### src/rtl/serial_subtractor.sv
// Bit-serial unsigned subtractor (diff = a - b mod 2^WIDTH, borrow = a < b).
// One full-subtractor cell processes one bit per clock, LSB first, behind valid/ready.
//
// state | meaning
// IDLE  | waiting for operands, in_ready high
// BUSY  | shifting one bit per clock through the subtractor cell
// DONE  | result presented, waiting for out_ready
module serial_subtractor #(
  parameter int WIDTH = 8
) (
  input  logic             clk,
  input  logic             rst_n,
  input  logic             in_valid,
  output logic             in_ready,
  input  logic [WIDTH-1:0] a,
  input  logic [WIDTH-1:0] b,
  output logic             out_valid,
  input  logic             out_ready,
  output logic [WIDTH-1:0] diff,
  output logic             borrow,
  output logic             busy
);

  localparam int CW = (WIDTH > 1) ? $clog2(WIDTH) : 1;
  localparam logic [CW-1:0] CNT_LAST = CW'(WIDTH - 1);

  typedef enum logic [1:0] {
    S_IDLE = 2'd0,
    S_BUSY = 2'd1,
    S_DONE = 2'd2
  } state_t;

  state_t state, state_nxt;

  logic [WIDTH-1:0] a_sr, b_sr, res_sr;
  logic [CW-1:0]    cnt;
  logic             bflop;

  logic hs1_d, hs1_b, hs2_d, hs2_b, bnext;
  logic accept, last_bit;

  // Full subtractor built from two half-subtractor stages.
  assign hs1_d = a_sr[0] ^ b_sr[0];
  assign hs1_b = ~a_sr[0] & b_sr[0];
  assign hs2_d = hs1_d ^ bflop;
  assign hs2_b = ~hs1_d & bflop;
  assign bnext = hs1_b | hs2_b;

  assign accept   = (state == S_IDLE) && in_valid;
  assign last_bit = (state == S_BUSY) && (cnt == CNT_LAST);

  assign in_ready  = (state == S_IDLE);
  assign out_valid = (state == S_DONE);

  always_ff @(posedge clk or negedge rst_n) begin
    if (!rst_n) state <= S_IDLE;
    else        state <= state_nxt;
  end

  always_comb begin
    state_nxt = state;
    case (state)
      S_IDLE:  if (in_valid)  state_nxt = S_BUSY;
      S_BUSY:  if (last_bit)  state_nxt = S_DONE;
      S_DONE:  if (out_ready) state_nxt = S_IDLE;
      default: state_nxt = S_IDLE;
    endcase
  end

  always_ff @(posedge clk or negedge rst_n) begin
    if (!rst_n) begin
      a_sr   <= '0;
      b_sr   <= '0;
      res_sr <= '0;
      cnt    <= '0;
      bflop  <= 1'b0;
      diff   <= '0;
      borrow <= 1'b0;
      busy   <= 1'b0;
    end else if (accept) begin
      a_sr   <= a;
      b_sr   <= b;
      res_sr <= '0;
      cnt    <= '0;
      bflop  <= 1'b0;
      busy   <= 1'b1;
    end else if (state == S_BUSY) begin
      a_sr   <= {1'b0, a_sr[WIDTH-1:1]};
      b_sr   <= {1'b0, b_sr[WIDTH-1:1]};
      res_sr <= {hs2_d, res_sr[WIDTH-1:1]};
      bflop  <= bnext;
      if (last_bit) begin
        // cnt stays at its last value so it never wraps.
        diff   <= {hs2_d, res_sr[WIDTH-1:1]};
        borrow <= bnext;
        busy   <= 1'b0;
      end else begin
        cnt <= cnt + 1'b1;
      end
    end
  end

endmodule
### config.mk
export PLATFORM = ihp-sg13g2
export DESIGN_NAME = serial_subtractor
export DESIGN_NICKNAME = d
export VERILOG_FILES = /design/src/rtl/serial_subtractor.sv
export SDC_FILE = /design/constraint.sdc
export NUM_CORES = 1
export LEC_CHECK = 0
export BUFFER_PORTS_ARGS = -buffer_cell sg13g2_buf_2
export CAP_MARGIN = 20
export CORE_AREA = 35 35 115 118
export DETAILED_ROUTE_END_ITERATION = 10
export DIE_AREA = 0 0 150 153
export PLACE_DENSITY = 0.81
export SYNTH_ARGS = -nofsm -noshare
export SYNTH_HDL_FRONTEND = slang
export SYNTH_SLANG_ARGS = --single-unit
### constraint.sdc
create_clock -name clk -period 0.9 [get_ports clk]
set_input_delay 0.18 -clock clk [delete_from_list [all_inputs] [get_ports clk]]
set_output_delay 0.18 -clock clk [all_outputs]
set_load 0.01 [all_outputs]
### ihp-sg13g2_excerpts/config.mk
# Excerpt of ihp-sg13g2/config.mk
# A value set with ?= is a default, which the design's own settings replace.
export DONT_USE_CELLS += \
sg13g2_lgcp_1 \
sg13g2_sighold \
sg13g2_slgcp_1 \
sg13g2_dfrbp_2
export IO_PLACER_V ?= Metal2
export IO_PLACER_H ?= Metal3
export MIN_ROUTING_LAYER    ?= Metal2
export MAX_ROUTING_LAYER    ?= Metal5
### ihp-sg13g2_excerpts/tech.lef
# Excerpt of ihp-sg13g2/lef/sg13g2_tech.lef
LAYER Metal2
  TYPE ROUTING ;
  DIRECTION VERTICAL ;
  PITCH 0.48 ;
  WIDTH 0.20 ;
END Metal2
LAYER Metal3
  TYPE ROUTING ;
  DIRECTION HORIZONTAL ;
  PITCH 0.42 ;
  WIDTH 0.20 ;
END Metal3
LAYER Metal4
  TYPE ROUTING ;
  DIRECTION VERTICAL ;
  PITCH 0.48 ;
  WIDTH 0.20 ;
END Metal4
LAYER Metal5
  TYPE ROUTING ;
  DIRECTION HORIZONTAL ;
  PITCH 0.42 ;
  WIDTH 0.20 ;
END Metal5
# Excerpt of ihp-sg13g2/lef/sg13g2_stdcell.lef
SITE CoreSite
  CLASS CORE ;
  SIZE 0.48 BY 3.78 ;
END CoreSite
### ihp-sg13g2_excerpts/setRC.tcl
# Excerpt of ihp-sg13g2/setRC.tcl
# Resistance in kohm and capacitance in pF, per um of wire. Final timing uses extracted values instead.
set_layer_rc -layer Metal2 -resistance 2.53519E-03 -capacitance 1.69121E-04
set_layer_rc -layer Metal3 -resistance 1.54329E-03 -capacitance 1.82832E-04
set_layer_rc -layer Metal4 -resistance 6.31424E-04 -capacitance 1.66454E-04
set_layer_rc -layer Metal5 -resistance 6.84051E-04 -capacitance 8.57431E-05
set_wire_rc -signal -resistance 2.07259E-03 -capacitance 1.73072E-04
set_wire_rc -clock -resistance 2.48603E-03 -capacitance 1.44812E-04
### ihp-sg13g2_excerpts/cells.lib
/* Excerpt of the cell library that the flow read, with its values unchanged. It holds, for a
   selection of cell families, the type with the most instances after synthesis (run 1). It also
   covers part of the worst setup path after synthesis (run 1). Some of that path's arcs have their
   delay table, with only the index points near the path's slews and loads. Where several tables fit
   an arc's edges, the slowest sets its delay; tables that set no delay on this path are left out.
   Other cells, attributes and tables are omitted. */
/* ihp-sg13g2/lib/sg13g2_stdcell_typ_1p20V_25C.lib */
library (sg13g2_stdcell_typ_1p20V_25C) {
  delay_model : table_lookup;
  capacitive_load_unit (1,pf);
  leakage_power_unit : "1pW";
  time_unit : "1ns";
  voltage_unit : "1V";
  input_threshold_pct_fall : 50;
  input_threshold_pct_rise : 50;
  nom_temperature : 25;
  nom_voltage : 1.2;
  output_threshold_pct_fall : 50;
  output_threshold_pct_rise : 50;
  slew_lower_threshold_pct_fall : 20;
  slew_lower_threshold_pct_rise : 20;
  slew_upper_threshold_pct_fall : 80;
  slew_upper_threshold_pct_rise : 80;
  operating_conditions (sg13g2_stdcell_typ_1p20V_25C) {
    process : 1;
    temperature : 25;
    voltage : 1.2;
  }
  lu_table_template (TIMING_DELAY_7x7ds1) {
    variable_1 : input_net_transition;
    variable_2 : total_output_net_capacitance;
  }
  cell (sg13g2_a22oi_1) {
    area : 10.8486;
    cell_leakage_power : 138.865;
    pin (Y) {
      direction : "output";
      function : "!((A1*A2)+(B1*B2))";
    }
    pin (A1) {
      direction : "input";
      capacitance : 0.00310361;
    }
    pin (A2) {
      direction : "input";
      capacitance : 0.00309569;
    }
    pin (B1) {
      direction : "input";
      capacitance : 0.00303787;
    }
    pin (B2) {
      direction : "input";
      capacitance : 0.00301539;
    }
  }
  cell (sg13g2_buf_4) {
    area : 14.5152;
    pin (X) {
      direction : "output";
      function : "A";
      timing () {
        related_pin : "A";
        timing_sense : positive_unate;
        timing_type : combinational;
        cell_fall (TIMING_DELAY_7x7ds1) {
          index_1 ("0.0186, 0.0966, 0.174");
          index_2 ("0.001, 0.0936");
          values ( \
            "0.0624446, 0.126646", \
            "0.0998451, 0.165055", \
            "0.124525, 0.191821" \
          );
        }
      }
    }
    pin (A) {
      direction : "input";
      capacitance : 0.00370215;
    }
  }
  cell (sg13g2_buf_8) {
    area : 23.5872;
    pin (X) {
      direction : "output";
      function : "A";
      timing () {
        related_pin : "A";
        timing_sense : positive_unate;
        timing_type : combinational;
        cell_fall (TIMING_DELAY_7x7ds1) {
          index_1 ("0.0186, 0.0966");
          index_2 ("0.001, 0.1872, 0.312");
          values ( \
            "0.0630408, 0.128584, 0.164302", \
            "0.100198, 0.166951, 0.202729" \
          );
        }
      }
    }
    pin (A) {
      direction : "input";
      capacitance : 0.00856578;
    }
  }
  cell (sg13g2_dfrbpq_1) {
    area : 48.9888;
    cell_leakage_power : 510.516;
    pin (Q) {
      direction : "output";
      function : "IQ";
      timing () {
        related_pin : "CLK";
        timing_sense : non_unate;
        timing_type : rising_edge;
        cell_rise (TIMING_DELAY_7x7ds1) {
          index_1 ("0.0186, 0.0966");
          index_2 ("0.001, 0.0234, 0.039");
          values ( \
            "0.156312, 0.221556, 0.264872", \
            "0.193883, 0.259702, 0.303134" \
          );
        }
      }
    }
    pin (CLK) {
      direction : "input";
      capacitance : 0.00276968;
    }
    pin (D) {
      direction : "input";
      capacitance : 0.00141962;
    }
    pin (RESET_B) {
      direction : "input";
      capacitance : 0.00508666;
    }
    ff (IQ,IQN) {
      clear : "RESET_B'";
      clocked_on : "CLK";
      next_state : "D";
    }
  }
  cell (sg13g2_mux2_1) {
    area : 18.144;
    cell_leakage_power : 246.339;
    pin (X) {
      direction : "output";
      function : "(!S*A0)+(S*A1)";
      timing () {
        related_pin : "S";
        timing_sense : negative_unate;
        timing_type : combinational;
        when : "(A0 * !A1)";
        cell_rise (TIMING_DELAY_7x7ds1) {
          index_1 ("0.0186, 0.0966, 0.174");
          index_2 ("0.001, 0.0234");
          values ( \
            "0.115562, 0.184804", \
            "0.148863, 0.218209", \
            "0.169573, 0.238893" \
          );
        }
      }
    }
    pin (A0) {
      direction : "input";
      capacitance : 0.00278055;
    }
    pin (A1) {
      direction : "input";
      capacitance : 0.00288461;
    }
    pin (S) {
      direction : "input";
      capacitance : 0.00505031;
    }
  }
  cell (sg13g2_nand2_1) {
    area : 7.2576;
    cell_leakage_power : 81.2456;
    pin (Y) {
      direction : "output";
      function : "!(A*B)";
    }
    pin (A) {
      direction : "input";
      capacitance : 0.00288593;
    }
    pin (B) {
      direction : "input";
      capacitance : 0.00297812;
    }
  }
  cell (sg13g2_nand4_1) {
    area : 10.8864;
    pin (Y) {
      direction : "output";
      function : "!(A*B*C*D)";
      timing () {
        related_pin : "D";
        timing_sense : negative_unate;
        timing_type : combinational;
        cell_fall (TIMING_DELAY_7x7ds1) {
          index_1 ("0.0186, 0.0966, 0.174");
          index_2 ("0.001, 0.0234");
          values ( \
            "0.0829563, 0.26089", \
            "0.108794, 0.289985", \
            "0.1265, 0.313436" \
          );
        }
      }
    }
    pin (A) {
      direction : "input";
      capacitance : 0.00287103;
    }
    pin (B) {
      direction : "input";
      capacitance : 0.00301034;
    }
    pin (C) {
      direction : "input";
      capacitance : 0.00302907;
    }
    pin (D) {
      direction : "input";
      capacitance : 0.00299934;
    }
  }
  cell (sg13g2_nor2b_2) {
    area : 12.7008;
    pin (Y) {
      direction : "output";
      function : "!(A+!B_N)";
      timing () {
        related_pin : "B_N";
        timing_sense : positive_unate;
        timing_type : combinational;
        cell_rise (TIMING_DELAY_7x7ds1) {
          index_1 ("0.0186, 0.0966, 0.174");
          index_2 ("0.001, 0.0468");
          values ( \
            "0.0785573, 0.213982", \
            "0.116584, 0.252127", \
            "0.14183, 0.278166" \
          );
        }
      }
    }
    pin (A) {
      direction : "input";
      capacitance : 0.00567165;
    }
    pin (B_N) {
      direction : "input";
      capacitance : 0.00268047;
    }
  }
  cell (sg13g2_o21ai_1) {
    area : 9.072;
    cell_leakage_power : 126.64;
    pin (Y) {
      direction : "output";
      function : "!((A1+A2)*B1)";
    }
    pin (A1) {
      direction : "input";
      capacitance : 0.00337155;
    }
    pin (A2) {
      direction : "input";
      capacitance : 0.0033406;
    }
    pin (B1) {
      direction : "input";
      capacitance : 0.00320963;
    }
  }
}
; Cells and area after synthesis (run 1), for the excerpt's cell types
[synth_cell_usage]
columns = cell_type, count, total_area_um2
row1 = nand2_1, 51, 370.1
row2 = dfrbpq_1, 39, 1910.6
row3 = a22oi_1, 14, 151.9
row4 = o21ai_1, 13, 117.9
row5 = mux2_1, 7, 127.0
row6 = buf_8, 3, 70.8
row7 = buf_4, 1, 14.5
row8 = nor2b_2, 1, 12.7
row9 = nand4_1, 1, 10.9
row10 = types not in the excerpt (16), 27, 261.3
row11 = total, 157, 3047.7

; Cell delays on the worst setup path before layout (run 1)
; OpenSTA, ideal clock, no wires.
[synth_path_start]
kind = reg2reg
launch_clk_at_ns = 0.0000
[synth_path_arcs]
columns = cell_type, pins, edge_in_out, in_slew_ns, fanout, load_pF, cell_delay_ns
row1 = dfrbpq_1, CLK->Q, rise->rise, 0.0000, 4, 0.0119, 0.1790
row2 = nor2b_2, B_N->Y, rise->rise, 0.0589, 1, 0.0087, 0.1210
row3 = buf_8, A->X, rise->rise, 0.0587, 8, 0.0260, 0.0852
row4 = nand4_1, D->Y, rise->fall, 0.0282, 1, 0.0036, 0.1064
row5 = buf_4, A->X, fall->fall, 0.0843, 4, 0.0234, 0.1097
row6 = buf_8, A->X, fall->fall, 0.0347, 10, 0.0379, 0.0837
row7 = mux2_1, S->X, fall->rise, 0.0302, 1, 0.0014, 0.1218
[synth_capture]
arrival_ns = 0.8067
t_required_ns = 0.7818
slack_ns = -0.0249

==> impl_metrics.json, run 1 <==
{
  "drv_fanout": 0,
  "core_mm2": 0.006325,
  "cts_sinks": 39,
  "cp_slowest_cell": "dfrbpq_2",
  "hpwlAfterDp_mm": 4.473,
  "grt_use_total_pct": 3.358,
  "synth_area_leaders": "dfrbpq_1, nand2_1, a22oi_1",
  "critPathLaunchType": "flip-flop",
  "clkTransAtPathRegs_ns": 0.04,
  "power.leakage_nw": 191.3,
  "ys_ff_latch": 39,
  "hold_buffers": 0,
  "worstHoldPathCells": 3,
  "tightest_slew_ns": 0.1908,
  "crit_chain": "nor2b_2 > nand4_1 > buf_2 > mux2_1",
  "antenna_found_initial": 0,
  "fin_crit_sh_pct": 96.32,
  "htreeDepth": 3,
  "syn_area_mm2": 0.003048,
  "hold_class": "input port to flip-flop",
  "power_density_mw_per_mm2": 1748,
  "grt_pass1_wl_mm": 8.388,
  "crit_fanout": 5,
  "postRouteAntennaNets": 0,
  "cts_tree": "done",
  "slew_violations": 0,
  "num_antenna_cells": 0,
  "vias_per_cell": 5.854,
  "io_pins": 32,
  "initial_core_util_pct": 48.19,
  "setup_viol": 0,
  "ys.warnings.count": 1,
  "status": "completed",
  "final_hold_viol_count": 0,
  "num_vias": 1241,
  "numCtsBuffers": 9,
  "cap_viol_max_count": 0,
  "clock_latency_ns": 0.22,
  "drive_gt1_share_pct": 26.42,
  "min_period_ns": 0.8669,
  "route.detailed.drc": 0,
  "cp.required_ns": 1.00,
  "area_growth_syn_to_layout_pct": 17.38,
  "gp_congestion": 0.4960,
  "syn_inst": 157,
  "postLayoutCellArea_mm2": 0.003578,
  "synth-main-ff-cell": "dfrbpq_1",
  "avgSynthCellArea_um2": 19.42,
  "finalClockSkew_ns": 0.004244,
  "arrival_ns": 0.97,
  "endpoint_kind": "flip-flop",
  "well_tap_count": 0,
  "die_h_um": 153,
  "grt_overflow": 0,
  "num-nets-final": 233,
  "wl_per_cell_um": 25.90,
  "peakVddDrop_mv": 12.04,
  "cts_root_buf": "buf_4",
  "fin_setup_tns_ns": 0,
  "yosysTopAreaCell": "dfrbpq_1",
  "grt_pass1_vias": 1296,
  "clock.fmax_ghz": 1.154,
  "ff2ff_path_depth": 4,
  "path_class": "flip-flop to flip-flop",
  "cts_max_path_buffers": 2,
  "synth_cell_types": 25,
  "post-place-ws_ns": 0.005853,
  "die-area_mm2": 0.02295,
  "slew_headroom_pct": 92.39,
  "ys_seq_area_share_pct": 62.69,
  "timing.reg2reg.setup_slack_ns": 0.03,
  "synth_fp_nets": 177,
  "drt-total-wl_mm": 5.491,
  "fill_cells": 349,
  "synth.top_cell.area_share_pct": 62.69,
  "hold_start": "b[7]",
  "fin_ws_ns": 0.03309,
  "placed_area_mm2": 0.003373,
  "die_w_um": 150,
  "rsz0062_at_grt": "true",
  "max_stage_delay_ns": 0.20,
  "rows": 21,
  "holdPathEnd": "b_sr[7]$_DFFE_PN0P_",
  "grt_max_degree": 9,
  "first_pass_iters": 4,
  "r2r_end": "diff[3]$_DFFE_PN0P_",
  "r2r_start": "state[0]$_DFFE_PN0P_",
  "io_buffers": 31,
  "drtIter0Drc": 58
}
## metrics by stage
stage | power [mW] | hold slack (ns) | util [%] | cells
2_1_floorplan | 4.864 | 0.2636 | - | 157
3_3_place_gp | 5.333 | 0.2770 | 53.33 | 201
3_5_place_dp | 5.412 | 0.2826 | 53.33 | 201
4_1_cts | 6.156 | 0.1081 | 55.65 | 211
5_1_grt | 6.599 | 0.1080 | 56.57 | 212
6_report | 6.254 | 0.1225 | 56.57 | 212
## power by group
group | internal, mW | switching [mW]
clock | 0.369 | 0.353
sequential | 3.45 | 0.324
combinational | 0.870 | 0.884
total | 4.69 | 1.56
## timing repair
item / CTS / global route
setup endpoints to repair: 3 / 33
setup buffers: 0 / 1
gates resized for setup: 5 / 7
pin swaps: 0 / 1
## metal layers
| metal | wire length [um] | global-route usage (%) | vias up |
|---|---|---|---|
| Metal4 | 58 | 0 | 0 |
| Metal2 | 3078 | 8.117 | 552 |
| Metal1 | - | - | 672 |
| Metal5 | 0 | 0 | - |
| Metal3 | 2355 | 5.535 | 17 |
## worst max-delay path by stage
stage                    startpoint                  end  slack, ns  cells after the start
2_1_floorplan  state[0]$_DFFE_PN0P_  diff[3]$_DFFE_PN0P_      0.002                      6
3_3_place_gp   state[0]$_DFFE_PN0P_  b_sr[3]$_DFFE_PN0P_       0.05                      5
3_5_place_dp   state[0]$_DFFE_PN0P_  b_sr[3]$_DFFE_PN0P_      0.006                      5
4_1_cts        state[1]$_DFFE_PN0P_             in_ready      -0.01                      3
5_1_grt        state[0]$_DFFE_PN0P_  diff[3]$_DFFE_PN0P_      -0.04                      4
6_report       state[0]$_DFFE_PN0P_  diff[3]$_DFFE_PN0P_       0.03                      4
## cell usage after synthesis (2+ instances only)
| cell type | count |
|---|---|
| mux2_1 | 7 |
| nand2_1 | 51 |
| buf_8 | 3 |
| a21o_1 | 2 |
| nand2b_1 | 2 |
| dfrbpq_1 | 39 |
| buf_2 | 3 |
| nor3_1 | 2 |
| nor2_1 | 2 |
| inv_1 | 2 |
| a21oi_1 | 2 |
| o21ai_1 | 13 |
| buf_1 | 3 |
| nand3_1 | 2 |
| a22oi_1 | 14 |
## final cells by class
cell class,count,area [um2],area share (%)
Sequential cell,39,1914,53.50
Clock buffer,9,130.6,3.651
Timing Repair Buffer,55,517.1,14.45
Inverter,2,10.89,0.3043
Multi-Input combinational cell,106,999.7,27.94
Clock inverter,1,5.443,0.1521
## worst max-delay path: cells and delay by family, from the launching register on
family	cells	cell delay, ns
buffers and inverters	1	0.15
DFF	1	0.20
and+or+nand+nor	2	0.25
muxes	1	0.15
## cells in the final DEF (no fill, tap or decap), types with 3 or more instances in the layout
cell,netlist,routed
buf_2,3,38
mux2_1,7,7
o21ai_1,13,13
nand2_1,51,51
buf_1,3,14
a22oi_1,14,14
buf_8,3,3
buf_4,1,9
dfrbpq_1,39,37
inv_1,2,3
## state kept, by name, indices dropped and copies added (netlist names), 2 cells and up
signal  cells
res_sr      7
state       2
a_sr        8
diff        8
b_sr        8
cnt         3
## cells by family (layout without fill, tap and decap cells)
logic type	count (synthesis)	in the layout	share of synthesized area, %
xor gates and xnor gates	2	2	0.9525
and+or+nand+nor	64	64	16.19
AOI/OAI and AO/OA	33	33	11.23
buffers and inverters	12	67	4.763
muxes	7	7	4.167
DFF	39	39	62.69
(Power assumes the default switching activity.)
==> run 2: changes to the inputs <==
--- a/config.mk
+++ b/config.mk
@@ -6,11 +6,11 @@
 export NUM_CORES = 1
 export LEC_CHECK = 0
 export BUFFER_PORTS_ARGS = -buffer_cell sg13g2_buf_2
-export CAP_MARGIN = 20
-export CORE_AREA = 35 35 115 118
+export CAP_MARGIN = 0
+export CORE_AREA = 35 35 112 115
 export DETAILED_ROUTE_END_ITERATION = 10
-export DIE_AREA = 0 0 150 153
-export PLACE_DENSITY = 0.81
+export DIE_AREA = 0 0 147 150
+export PLACE_DENSITY = 0.83
 export SYNTH_ARGS = -nofsm -noshare
 export SYNTH_HDL_FRONTEND = slang
 export SYNTH_SLANG_ARGS = --single-unit
==> constraint.sdc (replaced) <==
create_clock -name clk -period 0.8 [get_ports clk]
set_input_delay 0.16 -clock clk [delete_from_list [all_inputs] [get_ports clk]]
set_output_delay 0.16 -clock clk [all_outputs]
set_load 0.01 [all_outputs]
==> run 2 against run 1 <==
  * The flow now finishes with violations (negative setup slack)
  * Clock skew is 0.0029 ns higher
  * Utilization is 12 points higher
  * First-iteration DRC count is 12% higher
  * Setup slack worse by 0.12 ns
  * Final cell count is 9.4% higher
  * Clock power is 32% higher
  * Die area is 3.9% lower
  * Register-to-register slack worse by 0.11 ns
  * Hold slack worse by 0.030 ns
  * Combinational power is 57% higher
  * Non-clock buffer count is 14 higher
  * Flip-flop and latch count stayed put
==> impl_metrics.json, run 2 (same netlist as run 1, synthesis figures left out) <==
{
  "status": "complete, but fails checks",
  "violations": "negative setup slack",
  "wl_per_cell_um": 26.79,
  "rows": 20,
  "slew_violations": 0,
  "fin_crit_sh_pct": 111.2,
  "setup_viol": 35,
  "drv_fanout": 0,
  "cts_tree": "done",
  "arrival_ns": 0.73,
  "cap_viol_max_count": 0,
  "power.leakage_nw": 145.0,
  "die_h_um": 150,
  "slew_headroom_pct": 91.23,
  "io_buffers": 31,
  "die_w_um": 147,
  "hpwlAfterDp_mm": 4.606,
  "path_class": "flip-flop to primary output",
  "well_tap_count": 0,
  "numCtsBuffers": 9,
  "final_hold_viol_count": 0,
  "htreeDepth": 3,
  "die-area_mm2": 0.02205,
  "ff2ff_path_depth": 6,
  "num_antenna_cells": 0,
  "crit_fanout": 3,
  "first_pass_iters": 4,
  "grt_pass1_vias": 1384,
  "route.detailed.drc": 0,
  "rsz0062_at_grt": "true",
  "cts_root_buf": "buf_4",
  "num-nets-final": 247,
  "initial_core_util_pct": 52.50,
  "min_period_ns": 0.8896,
  "critPathLaunchType": "flip-flop",
  "power_density_mw_per_mm2": 1983,
  "grt_overflow": 0,
  "design_power_total_mw": 7.931,
  "grt_pass1_wl_mm": 9.590,
  "layout_common_cells": "buf_2, dfrbpq_1, nand2_2",
  "clock_latency_ns": 0.23,
  "worstHoldPathCells": 3,
  "cp.required_ns": 0.64,
  "drtIter0Drc": 65,
  "drt-total-wl_mm": 6.215,
  "finalClockSkew_ns": 0.007174,
  "endpoint_kind": "primary output",
  "reg_top3": "a_sr: 8 flops, b_sr: 8 flops, diff: 8 flops",
  "r2r_end": "bflop$_DFFE_PN0P_",
  "grt_max_degree": 9,
  "postLayoutCoreUtil_pct": 68.88,
  "postLayoutCellArea_mm2": 0.003999,
  "vias_per_cell": 5.703,
  "fin_ws_ns": -0.08956,
  "io_pins": 32,
  "clock.fmax_ghz": 1.124,
  "area_growth_syn_to_layout_pct": 31.19,
  "timing.reg2reg.setup_slack_ns": -0.08,
  "post-place-ws_ns": -0.1036,
  "drive_gt1_share_pct": 42.67,
  "gp_congestion": 0.5135,
  "postRouteAntennaNets": 0,
  "peakVddDrop_mv": 22.85,
  "final_common_cell": "buf_2",
  "hold_start": "a[7]",
  "hold_class": "input port to flip-flop",
  "fill_cells": 268,
  "r2r_start": "state[0]$_DFFE_PN0P_",
  "placed_area_mm2": 0.003544,
  "clkTransAtPathRegs_ns": 0.04,
  "holdPathEnd": "a_sr[7]$_DFFE_PN0P_",
  "num_vias": 1323,
  "tightest_slew_ns": 0.2200,
  "cts_max_path_buffers": 2,
  "core_mm2": 0.005806,
  "antenna_found_initial": 0,
  "grt_use_total_pct": 3.961,
  "cts_sinks": 39
}
==> run 2: cell types whose count changed in the layout (fill, tap and decap cells not counted) <==
cell | previous run | this run
nand2_1 | 51 | 25
nor3_2 | 0 | 1
a21oi_1 | 2 | 1
nand2_2 | 0 | 26
a21oi_2 | 1 | 2
buf_4 | 9 | 11
buf_2 | 38 | 42
nor3_1 | 2 | 1
buf_8 | 3 | 12
buf_1 | 14 | 19
==> run 2: per-layer routing <==
metal,track usage [%],part of all wire [%],wire [um],vias up
Metal2,9.877,54,3344,587
Metal5,0,0,0,-
Metal4,0,2.3,143,0
Metal3,6.363,44,2726,24
Metal1,-,-,-,712
==> run 2: cell type report <==
cell class	count	area, um2	area share, %
multi-input combinational	106	1107	27.68
clock inverter	1	5.443	0.1361
sequential	39	1914	47.87
clock buffer	15	174.2	4.356
inverter	2	10.89	0.2722
timing repair buffer	69	787.5	19.69
==> run 2: worst max-delay path by stage <==
stage                                     from                   to  slack (ns)  cells after the start
after floorplan           state[0]$_DFFE_PN0P_  diff[3]$_DFFE_PN0P_       -0.09                      6
after CTS                 state[1]$_DFFE_PN0P_            out_valid       -0.09                      3
final                     state[1]$_DFFE_PN0P_            out_valid       -0.09                      3
after global placement    state[0]$_DFFE_PN0P_  diff[0]$_DFFE_PN0P_       -0.07                      4
after detailed placement  state[0]$_DFFE_PN0P_  diff[3]$_DFFE_PN0P_       -0.10                      4
after global routing      state[1]$_DFFE_PN0P_            out_valid       -0.14                      3
==> run 2: stage by stage <==
stage | hold slack, ns | setup TNS (ns) | std cells
global route | 0.07330 | -3.656 | 232
detailed placement | 0.2843 | -1.585 | 207
floorplan | 0.2436 | -1.692 | 157
global placement | 0.2769 | -0.8089 | 207
finish | 0.09285 | -1.804 | 232
CTS | 0.08572 | -1.566 | 232
==> run 2: power breakdown <==
group / internal, mW / switching [mW] / total (mW)
registers: 3.87 / 0.363 / 4.23
clock network: 0.500 / 0.451 / 0.951
logic: 1.43 / 1.31 / 2.75
total: 5.80 / 2.13 / 7.93
==> run 2: what timing repair did <==
action | in CTS | in global routing
resized for setup | 41 | 9
pin swaps | 16 | 3
hold buffers | 0 | 0
gates cloned | 0 | 0
setup buffers | 9 | 2
endpoints found under the setup margin | 33 | 40
==> run 2: worst max-delay path, stage by stage (launching register included) <==
cell      delay [ns]
dfrbpq_2        0.20
buf_2           0.08
nor2b_2         0.12
buf_2           0.11
==> run 3: changes to the inputs <==
--- a/config.mk
+++ b/config.mk
@@ -7,10 +7,12 @@
 export LEC_CHECK = 0
 export BUFFER_PORTS_ARGS = -buffer_cell sg13g2_buf_2
 export CAP_MARGIN = 0
-export CORE_AREA = 35 35 112 115
+export CORE_AREA = 35 35 115 118
 export DETAILED_ROUTE_END_ITERATION = 10
-export DIE_AREA = 0 0 147 150
-export PLACE_DENSITY = 0.83
+export DIE_AREA = 0 0 150 153
+export GPL_TIMING_DRIVEN = 1
+export PLACE_DENSITY = 0.81
+export SKIP_CTS_REPAIR_TIMING = 1
 export SYNTH_ARGS = -nofsm -noshare
 export SYNTH_HDL_FRONTEND = slang
 export SYNTH_SLANG_ARGS = --single-unit
==> constraint.sdc (replaced) <==
create_clock -name clk -period 0.81 [get_ports clk]
set_input_delay 0.162 -clock clk [delete_from_list [all_inputs] [get_ports clk]]
set_output_delay 0.162 -clock clk [all_outputs]
set_load 0.01 [all_outputs]
==> run 3 against run 2 <==
  * The run still ends with negative setup slack unresolved
  * Utilization decreased by 7.8 points
  * Critical path type unchanged
  * Highest routed layer unchanged
  * First-iteration DRC count decreased by 3.1%
  * Flip-flop and latch count unchanged
  * Clock power decreased by 1%
  * Global-route usage decreased by 0.52 points
==> impl_metrics.json, run 3 (same netlist as run 1, synthesis figures left out) <==
{
  "clock.fmax_ghz": 1.123,
  "htreeDepth": 3,
  "endpoint_kind": "primary output",
  "power_density_mw_per_mm2": 1945,
  "arrival_ns": 0.73,
  "crit_fanout": 3,
  "drive_gt1_share_pct": 32.16,
  "num_vias": 1276,
  "status": "complete, but fails checks",
  "num-nets-final": 242,
  "numCtsBuffers": 9,
  "wl_per_cell_um": 26.04,
  "grt_pass1_wl_mm": 8.524,
  "cap_viol_max_count": 0,
  "holdPathEnd": "a_sr[7]$_DFFE_PN0P_",
  "p_comb_share_pct": 32.5,
  "io_pins": 32,
  "drt-total-wl_mm": 5.911,
  "cts_max_path_buffers": 2,
  "tightest_slew_ns": 0.1734,
  "antenna_found_initial": 0,
  "route.detailed.drc": 0,
  "die_h_um": 153,
  "drv_fanout": 0,
  "rsz0062_at_grt": "true",
  "die-area_mm2": 0.02295,
  "core_mm2": 0.006325,
  "r2r_end": "diff[5]$_DFFE_PN0P_",
  "die_w_um": 150,
  "peakVddDrop_mv": 25.81,
  "layout_common_cells": "nand2_1, buf_2, dfrbpq_1",
  "layout.cells.non_filler": 227,
  "path_class": "flip-flop to primary output",
  "final_hold_viol_count": 0,
  "slew_violations": 0,
  "fin_ws_ns": -0.08021,
  "gp_congestion": 0.5075,
  "grt_util_metal4_pct": 0,
  "area_growth_syn_to_layout_pct": 26.79,
  "grt_max_degree": 9,
  "clkPwrFrac_pct": 12.5,
  "finalClockSkew_ns": 0.007867,
  "pwr-share-seq_pct": 55.0,
  "io_buffers": 31,
  "top_usage_layer": "Metal2",
  "slew_headroom_pct": 93.08,
  "fin_crit_sh_pct": 109.9,
  "power_switching_mw": 1.914,
  "timing.reg2reg.setup_slack_ns": -0.05,
  "setup_viol": 24,
  "metal3_usage_pct": 5.892,
  "cts_root_buf": "buf_4",
  "fin_hold_ws_ns": 0.1033,
  "postRouteAntennaNets": 0,
  "hold_class": "input port to flip-flop",
  "violations": "negative setup slack",
  "ff2ff_path_depth": 4,
  "grt_pass1_vias": 1288,
  "hold_start": "a[7]",
  "cts_sinks": 39,
  "worstHoldPathCells": 3,
  "reg_top3": "a_sr: 8 flops, b_sr: 8 flops, diff: 8 flops",
  "rows": 21,
  "initial_core_util_pct": 48.19,
  "cts_tree": "done",
  "grt_use_metal2_pct": 8.041,
  "switching_share_pct": 25.47,
  "num_antenna_cells": 0,
  "vias_per_cell": 5.621,
  "clkTransAtPathRegs_ns": 0.04,
  "final_common_cell": "nand2_1",
  "drtIter0Drc": 63,
  "hpwlAfterDp_mm": 4.532,
  "critPathLaunchType": "flip-flop",
  "design_power_total_mw": 7.515,
  "first_pass_iters": 4,
  "clock_latency_ns": 0.23,
  "cp.required_ns": 0.65,
  "power.internal_mw": 5.601,
  "min_period_ns": 0.8902,
  "postLayoutCoreUtil_pct": 61.10,
  "fin_setup_tns_ns": -0.7082,
  "grt_overflow": 0,
  "placedCellCount": 207,
  "grt_use_total_pct": 3.439,
  "power.leakage_nw": 182.0,
  "r2r_start": "state[0]$_DFFE_PN0P_",
  "well_tap_count": 0
}
run 3: power by group through the flow:
stage               sequential, mW  clock, mW  combinational (mW)
floorplan                     4.16          0                1.25
detailed placement            4.17          0                2.00
finish                        4.14      0.940                2.44
CTS                           4.14      0.963                2.00
global placement              4.14          0                1.93
global route                  4.19       1.04                2.66
run 3: worst max path at each step:
stage / to / slack (ns) / start
after global placement: diff[2]$_DFFE_PN0P_ / -0.02 / state[0]$_DFFE_PN0P_
after floorplan: diff[3]$_DFFE_PN0P_ / -0.08 / state[0]$_DFFE_PN0P_
final: out_valid / -0.08 / state[1]$_DFFE_PN0P_
after detailed placement: a_sr[4]$_DFFE_PN0P_ / -0.03 / state[1]$_DFFE_PN0P_
after global routing: in_ready / -0.14 / state[1]$_DFFE_PN0P_
after CTS: out_valid / -0.16 / state[1]$_DFFE_PN0P_
run 3: layout make-up:
cell class	count	area, um2
repair buffers	64	734.8
multi-input cells	106	1025
clock buffers	15	174.2
clock inverters	1	5.443
inverters	2	10.89
flip-flops and latches	39	1914
fillers	321	2460
run 3: stage by stage:
step	setup WS, ns	area [um2]
CTS	-0.1585	3671
global route	-0.1422	3865
detailed placement	-0.03497	3491
global placement	-0.02267	3491
finish	-0.08021	3865
floorplan	-0.07521	3050
run 3: routing by layer:
layer | wire (um) | vias up
Metal3 | 2773 | 12
Metal2 | 3099 | 564
Metal4 | 37 | 0
Metal1 | - | 700
Metal5 | 0 | -
run 3: critical path, stage by stage, from the launching register on:
cell      delay, ns
dfrbpq_2       0.20
buf_1          0.08
nor2b_2        0.12
buf_2          0.10
